[src/rtl/irq_pending_ctrl_if.sv]
// Bus bundle for irq_pending_ctrl: request lines, mask access, acknowledge and status.
// master drives requests/strobes; slave is the controller itself.
interface irq_pending_ctrl_if;
  logic [3:0] req_in;
  logic       mask_we;
  logic [3:0] mask_wdata;
  logic [3:0] mask;
  logic       ack;
  logic [1:0] ack_id;
  logic [3:0] pending;
  logic       irq;
  logic [3:0] overflow;
  logic       ovf_clr;

  modport master (
    output req_in, mask_we, mask_wdata, ack, ack_id, ovf_clr,
    input  mask, pending, irq, overflow
  );

  modport slave (
    input  req_in, mask_we, mask_wdata, ack, ack_id, ovf_clr,
    output mask, pending, irq, overflow
  );
endinterface

[src/rtl/irq_pending_ctrl.sv]
// Request synchroniser + sticky pending capture feeding the 4-to-2 priority encoder.
// Optional macro IRQ_LEVEL_EN selects level-sensitive capture (overflow disabled).
module irq_pending_ctrl #(
  parameter int SYNC_STAGES = 2
) (
  input  logic              clk,
  input  logic              rst_n,
  irq_pending_ctrl_if.slave bus
);

  logic [3:0] sync_reg [SYNC_STAGES];
  logic [3:0] sync_out;
  logic [3:0] hist_reg;
  logic [3:0] pend_reg;
  logic [3:0] pend_next;
  logic [3:0] mask_reg;
  logic [3:0] ovf_reg;
  logic [3:0] ovf_next;
  logic [3:0] ack_vec;

  assign sync_out = sync_reg[SYNC_STAGES-1];

  always_comb begin
    ack_vec = '0;
    if (bus.ack) ack_vec[bus.ack_id] = 1'b1;
  end

  generate
    for (genvar gi = 0; gi < 4; gi++) begin : g_bit
`ifdef IRQ_LEVEL_EN
      assign pend_next[gi] = sync_out[gi] | (pend_reg[gi] & ~ack_vec[gi]);
      assign ovf_next[gi]  = 1'b0;
`else
      logic rise;
      assign rise = sync_out[gi] & ~hist_reg[gi];
      // Set beats ack; an edge landing on an un-acked pending bit is an overflow.
      assign pend_next[gi] = rise | (pend_reg[gi] & ~ack_vec[gi]);
      assign ovf_next[gi]  = (rise & pend_reg[gi] & ~ack_vec[gi]) |
                             (ovf_reg[gi] & ~bus.ovf_clr);
`endif
    end
  endgenerate

`ifdef IRQ_LEVEL_EN
  logic unused_level;
  assign unused_level = ^{bus.ovf_clr, hist_reg};
`endif

  always_ff @(posedge clk or negedge rst_n) begin
    if (!rst_n) begin
      for (int k = 0; k < SYNC_STAGES; k++) sync_reg[k] <= '0;
      hist_reg <= '0;
      pend_reg <= '0;
      mask_reg <= '0;
      ovf_reg  <= '0;
    end else begin
      sync_reg[0] <= bus.req_in;
      for (int k = 1; k < SYNC_STAGES; k++) sync_reg[k] <= sync_reg[k-1];
      hist_reg <= sync_out;
      pend_reg <= pend_next;
      ovf_reg  <= ovf_next;
      if (bus.mask_we) mask_reg <= bus.mask_wdata;
    end
  end

  // Mask gates visibility only; capture and ack work on the raw register.
  assign bus.pending  = pend_reg & ~mask_reg;
  assign bus.irq      = |(pend_reg & ~mask_reg);
  assign bus.mask     = mask_reg;
  assign bus.overflow = ovf_reg;

endmodule
[src/flat_wrapper.sv]
// flat-port wrapper written by rule: the top's interface ports become plain ports
module irq_pending_ctrl_flat 
#(
  parameter int SYNC_STAGES = 2
)
  (clk, rst_n, bus_req_in, bus_mask_we, bus_mask_wdata, bus_ack, bus_ack_id, bus_ovf_clr, bus_mask, bus_pending, bus_irq, bus_overflow);
  irq_pending_ctrl_if bus_i ();
  input  logic clk;
  input  logic rst_n;
  input wire logic [$bits(bus_i.req_in)-1:0] bus_req_in;
  input wire logic [$bits(bus_i.mask_we)-1:0] bus_mask_we;
  input wire logic [$bits(bus_i.mask_wdata)-1:0] bus_mask_wdata;
  input wire logic [$bits(bus_i.ack)-1:0] bus_ack;
  input wire logic [$bits(bus_i.ack_id)-1:0] bus_ack_id;
  input wire logic [$bits(bus_i.ovf_clr)-1:0] bus_ovf_clr;
  output wire logic [$bits(bus_i.mask)-1:0] bus_mask;
  output wire logic [$bits(bus_i.pending)-1:0] bus_pending;
  output wire logic [$bits(bus_i.irq)-1:0] bus_irq;
  output wire logic [$bits(bus_i.overflow)-1:0] bus_overflow;
  assign bus_i.req_in = bus_req_in;
  assign bus_i.mask_we = bus_mask_we;
  assign bus_i.mask_wdata = bus_mask_wdata;
  assign bus_i.ack = bus_ack;
  assign bus_i.ack_id = bus_ack_id;
  assign bus_i.ovf_clr = bus_ovf_clr;
  assign bus_mask = bus_i.mask;
  assign bus_pending = bus_i.pending;
  assign bus_irq = bus_i.irq;
  assign bus_overflow = bus_i.overflow;
  irq_pending_ctrl #(.SYNC_STAGES(SYNC_STAGES)) u_core (.clk(clk), .rst_n(rst_n), .bus(bus_i));
endmodule
[config.mk]
export PLATFORM = asap7
export DESIGN_NAME = irq_pending_ctrl_flat
export DESIGN_NICKNAME = d
export VERILOG_FILES = /design/src/rtl/irq_pending_ctrl_if.sv /design/src/rtl/irq_pending_ctrl.sv /design/src/flat_wrapper.sv
export SDC_FILE = /design/constraint.sdc
export NUM_CORES = 1
export LEC_CHECK = 0
export ABC_CLOCK_PERIOD_IN_PS = 210
export CAP_MARGIN = 20
export CELL_PAD_IN_SITES_DETAIL_PLACEMENT = 0
export CELL_PAD_IN_SITES_GLOBAL_PLACEMENT = 1
export CORE_MARGIN = 1
export CORE_UTILIZATION = 48
export CORNER = TC
export DETAILED_ROUTE_END_ITERATION = 6
export DONT_BUFFER_PORTS = 1
export MAX_ROUTING_LAYER = M5
export PLACE_DENSITY_LB_ADDON = 0.1
export SETUP_SLACK_MARGIN = 50.0
export SYNTH_ARGS = -nofsm -noshare
export SYNTH_HDL_FRONTEND = slang
export SYNTH_SLANG_ARGS = --single-unit
export TNS_END_PERCENT = 10
[constraint.sdc]
# times in ps, capacitances in fF
create_clock -name clk -period 210 [get_ports clk]
set_input_delay 31.5 -clock clk [delete_from_list [all_inputs] [get_ports clk]]
set_output_delay 31.5 -clock clk [all_outputs]
set_load 3 [all_outputs]
==> results.toml, run 1 <==
[outcome]
status = "finished with violations"
violations = "setup timing"

[floorplanning]
die_area_um2 = 53.13
initial_core_util_pct = 49.97
io_pins = 28
die_w_um = 7.289
core_area_um2 = 26.87
chipHeight_um = 7.289
row_count = 19

[logic_synthesis]
ys_seq_area_share_pct = 67.75
netlist.area_leader.share_pct = 67.75
synth_compound_area_share_pct = 10.64
synth_seq_cells = 24
synthSimpleGateAreaFrac_pct = 11.94
synth-xor-area-share_pct = 0
ys_types = 19
ys_top_cells_by_area = "DFFASRHQNx1 68%, INVx1 6.5%, AO21x1 3.3%"
synth_area_um2 = 13.43
syn_area_per_cell_um2 = 0.1700
ys_warn_count = 1
synthAdderAreaFrac_pct = 0
yosysTopAreaCell = "DFFASRHQNx1"
synth_cells = 79
synth_comb_area_leader = "simple AND/OR/NAND/NOR gates"

[worst_setup_path]
crit_path_max_incr_delay_ps = 80
cp_slowest_cell = "DFFASRHQNx1"
cp.required_ps = 179
endpoint_kind = "output pin"
worst_ep_arrival_time_ps = 220
r2r_cells = 2
worst_setup_path_start_kind = "flip-flop"
path_max_fanout = 2
timing.rr.start = "u_core.pend_reg[1]"
crit_chain = "INVx4 > NOR2x2 > OR4x2"
crit_buf_inv = 1
r2r_slack_ps = 59
crit_family = "flip-flops"
critPathKind = "flip-flop to output pin"
reg2reg_to = "u_core.bus.overflow[1]"

[place]
io_buffer_count = 0
dp_hpwl_um = 166
gp_congestion = 0.5388
dpl_cell_area_um2 = 15.56
place_ws_ps = 18.26

[clock_tree]
cts_tree = "done"
cts_buffers = 3
htreeDepth = 1
cts_root_buffer = "BUFx2"
clk_latency_ps = 48
cts.sinks = 24
cts_buffer_depth = 2
path_clk_slew_ps = 40

[grt]
track_usage_pct = 7.419
grt_pass1_vias = 861
grt_max_degree = 25
grt.overflow.total = 0
grt_pass1_wl_um = 362

[hold_path]
hp-start = "bus_ack_id[0]"
hold_end = "u_core.bus.overflow[1]"
hold_depth = 2
min_path_type = "input port to flip-flop"

[run]
drv_cap = 0

[timing]
max_clock_freq_ghz = 3.970
worst_slack_ps = -41.88
fin_crit_ps = 251.9
hold_violations = 0
timing.hold.ws_ps = 1.906
worst_clock_skew_ps = 5.189
rsz0062_at_grt = "true"
tns_ps = -47.08
slew_violations = 0
max-slew-margin-rel_pct = 69.52
fin_crit_sh_pct = 119.9
setup_viol = 2
tightest_slew_ps = 97.55

[pwr]
switching_power_w = 0.00007682
seq_power_share_pct = 51.6
power_density_nw_per_um2 = 13650
max-vdd-ir-drop_v = 0.006872
p_sw_share_pct = 30.99
comb_power_share_pct = 20.5
p_leak_nw = 10.32
internal-power_w = 0.0001710
p_clk_share_pct = 27.9

[routing]
firstDrtPassIters = 2
vias_per_cell = 4.789
num_vias = 819
drt.antenna.violating_nets = 0
drcViolationCount = 0
wire_per_inst_um = 1.287
drtIter0Drc = 34
wirelength_um = 220

[cells_and_area]
drive_gt1_share_pct = 38.35
area_growth_pct = 35.18
num-fill-cells = 146
final_net_count = 149
antennaDiodeCount = 0
final_area_um2 = 18.15
-- power groups by stage --
| stage | Clock [W] | Combinational (W) | Sequential [W] |
|---|---|---|---|
| 4_1_cts | 0.0000702 | 0.0000507 | 0.000128 |
| 2_1_floorplan | 0 | 0.0000334 | 0.000130 |
| 3_5_place_dp | 0 | 0.0000361 | 0.000131 |
| 5_1_grt | 0.0000741 | 0.0000535 | 0.000128 |
| 3_3_place_gp | 0 | 0.0000358 | 0.000131 |
| 6_report | 0.0000693 | 0.0000508 | 0.000128 |
-- per-stage QoR --
step	util, %	cells	total power (W)
after CTS	67.28	170	0.0002488
final	67.55	171	0.0002479
after floorplan	-	102	0.0001634
after global placement	57.89	140	0.0001664
after global routing	67.55	171	0.0002560
after detailed placement	57.89	140	0.0001670
-- cell type report --
class | count | area, um^2 | share of cell area [%]
Sequential cell | 24 | 9.098 | 50.12
Multi-Input combinational cell | 29 | 3.091 | 17.03
Timing Repair Buffer | 28 | 2.143 | 11.81
Inverter | 24 | 1.268 | 6.988
Tap cell | 38 | 1.108 | 6.104
Tie cell | 24 | 1.050 | 5.783
Clock buffer | 4 | 0.3937 | 2.169
-- synthesized netlist by cell type (all sizes together) --
library cell  instances
OA21                  2
AO32                  2
OR4                   1
AOI21                 1
OAI22                 3
NAND2                 4
TIEHI                 1
AND3                  1
OR3                   2
NOR2                  5
INV                  24
AND2                  3
AO21                  5
BUF                   1
DFFASRHQN            24
-- cell families (layout without fill, tap and decap cells) --
kind of cell,Yosys count,in the layout
buffers and inverters,25,56
DFF,24,24
and+or+nand+nor,16,16
AOI/OAI and AO/OA,13,13
other,1,24
-- placed cells by master (no fill, tap or decap), drive strengths merged --
master / count
AOI21: 1
OR4: 1
TIEHI: 24
NAND2: 4
AO32: 2
BUF: 32
INV: 24
OR3: 2
AND2: 3
DFFASRHQN: 24
AND3: 1
AO21: 5
OAI22: 3
OA21: 2
NOR2: 5
-- worst max path at each step --
stage / start / endpoint / depth (start not counted)
floorplan: u_core.bus.mask[2] / bus_irq / 3
global placement: u_core.bus.mask[1] / bus_irq / 3
detailed placement: u_core.bus.mask[1] / bus_irq / 3
CTS: u_core.bus.mask[1] / bus_irq / 3
global route: u_core.bus.mask[1] / bus_irq / 3
finish: u_core.bus.mask[1] / bus_irq / 3
-- layer usage --
layer	track usage, %	wire, um
M2	9.992	67
M3	12.27	112
M4	3.087	28
M5	2.492	12
M6	-	0
M7	-	0
-- timing repair --
action,CTS,global route
resized for setup,8,0
hold buffers,24,1
setup endpoints to repair,13,13
setup buffers,2,0
hold endpoints to repair,38,2
(Power assumes the default switching activity.)
==> run 2, diff against run 1 <==
--- a/config.mk
+++ b/config.mk
@@ -15,7 +15,7 @@
 export DETAILED_ROUTE_END_ITERATION = 6
 export DONT_BUFFER_PORTS = 1
 export MAX_ROUTING_LAYER = M5
-export PLACE_DENSITY_LB_ADDON = 0.1
+export PLACE_DENSITY = 0.81
 export SETUP_SLACK_MARGIN = 50.0
 export SYNTH_ARGS = -nofsm -noshare
 export SYNTH_HDL_FRONTEND = slang
==> run 2 against run 1 <==
Net effect:
- the run still ends with setup timing unresolved
- via count up 1.6%
- wire length decreased by 2.7%
- setup slack improved by 1.7 ps
- sequential cell count did not move
- global-route usage shrank 0.052 points
- register-to-register slack got worse by 2 ps
- final area is 2.2% lower
- clock power down 26%
==> results.toml, run 2 (same netlist as run 1, synthesis figures left out) <==
[outcome]
status = "finished with violations"
violations = "setup timing"

[routing]
firstDrtPassIters = 2
wirelength_um = 214
drcViolationCount = 0
vias_per_cell = 4.952
num_vias = 832
drtIter0Drc = 14
drt.antenna.violating_nets = 0
wire_per_inst_um = 1.274

[clock_tree]
htreeDepth = 1
cts_root_buffer = "BUFx2"
clk_latency_ps = 47
cts_buffers = 3
cts_buffer_depth = 2
cts_tree = "done"
path_clk_slew_ps = 37
cts.sinks = 24

[pwr]
p_leak_nw = 9.810
max-vdd-ir-drop_v = 0.005666
power_density_nw_per_um2 = 12830
comb_power_share_pct = 21.3
seq_power_share_pct = 56.1
p_sw_share_pct = 32.58
p_clk_share_pct = 22.5
internal-power_w = 0.0001535
switching_power_w = 0.00007422

[worst_setup_path]
worst_ep_arrival_time_ps = 219
cp.required_ps = 179
path_max_fanout = 2
critPathKind = "flip-flop to output pin"
endpoint_kind = "output pin"
worst_setup_path_start_kind = "flip-flop"

[place]
dp_hpwl_um = 160.3
gp_congestion = 0.5571
place_ws_ps = 15.00
io_buffer_count = 0
place_inst = 139

[timing]
setup_viol = 1
max-slew-margin-rel_pct = 68.83
fin_crit_sh_pct = 119.1
max_clock_freq_ghz = 3.998
rsz0062_at_grt = "true"
worst_slack_ps = -40.15
worst_clock_skew_ps = 4.355
hold_violations = 0
slew_violations = 0
fin_crit_ps = 250.1
tightest_slew_ps = 99.76

[cells_and_area]
instances_no_fill = 168
final_common_cell = "BUFx2"
final_net_count = 147
drive_gt1_share_pct = 36.92
final_cell_mix = "27 x BUFx2, 24 x DFFASRHQNx1, 24 x TIEHIx1"
multi_input_area_um2 = 3.091
antennaDiodeCount = 0
seqCellArea_um2 = 9.098
num-fill-cells = 142
area_growth_pct = 32.25

[grt]
grt_pass1_wl_um = 357
grt_max_degree = 25
grt_pass1_vias = 829
track_usage_pct = 7.367
grt.overflow.total = 0

[floorplanning]
io_pins = 28
die_area_um2 = 53.13
initial_core_util_pct = 49.97
row_count = 19
die_w_um = 7.289
core_area_um2 = 26.87
chipHeight_um = 7.289

[run]
drv_cap = 0

[hold_path]
min_path_type = "input port to flip-flop"
[run 2: changes by cell type in the layout (fill, tap and decap cells not counted)]
cell	previous run	this run
BUFx2	28	27
BUFx6f	1	0
BUFx8	1	0
[run 2: timing repair]
action / 4_1_cts / 5_1_grt
hold buffers: 24 / 0
gates resized for setup: 7 / 0
setup buffers: 2 / 0
hold endpoints to repair: 37 / 0
endpoints found under the setup margin: 13 / 13
pin swaps: 1 / 0
[run 2: stage by stage]
stage	setup TNS, ps	hold slack (ps)	area (um^2)	power [W]	utilization, %
after detailed placement	0	10.70	15.47	0.0001661	57.57
after global placement	0	10.82	15.47	0.0001653	57.57
after global routing	-47.07	1.175	17.76	0.0002359	66.09
after CTS	-40.84	3.110	17.76	0.0002291	66.09
after floorplan	0	10.34	14.43	0.0001634	-
final	-40.15	3.846	17.76	0.0002278	66.09
[run 2: critical path, cell delays in order (launching register included)]
cell,delay (ps)
DFFASRHQNx1,78
INVx4,19
NOR2x2,19
OR4x2,54
[run 2: cell type report]
cell class	count	area share, %
flip-flops and latches	24	51.23
multi-input cells	29	17.41
repair buffers	26	10.84
inverters	24	7.143
well taps	38	6.240
tie cells	24	5.911
clock buffers	3	1.232
[run 2: power groups by stage]
stage	sequential, W	combinational, W	clock, W
2_1_floorplan	0.000130	0.0000334	0
3_3_place_gp	0.000131	0.0000348	0
3_5_place_dp	0.000131	0.0000352	0
4_1_cts	0.000128	0.0000489	0.0000522
5_1_grt	0.000128	0.0000513	0.0000562
6_report	0.000128	0.0000486	0.0000513
[run 2: routing by layer]
layer / global-route usage, % / share of wire, % / vias to the layer above / routed length (um)
M7: - / 0 / - / 0
M6: - / 0 / 0 / 0
M5: 2.492 / 5.1 / 0 / 11
M4: 3.249 / 13 / 15 / 27
M3: 11.65 / 50 / 56 / 106
M2: 10.39 / 32 / 447 / 68
M1: - / - / 314 / -
[run 2: worst paths after layout]
path                       cells after the start                from  slack (ps)                     end
max                                            3  u_core.bus.mask[1]         -40                 bus_irq
min                                            2             bus_ack           4      u_core.pend_reg[1]
max reg2reg                                    2  u_core.pend_reg[1]          57  u_core.bus.overflow[1]
min reg2reg                                    1  u_core.sync_reg[7]          42      u_core.sync_out[3]
max in group asynchronous                      2               rst_n         176      u_core.hist_reg[0]
min in group asynchronous                      2               rst_n           7      u_core.sync_reg[5]
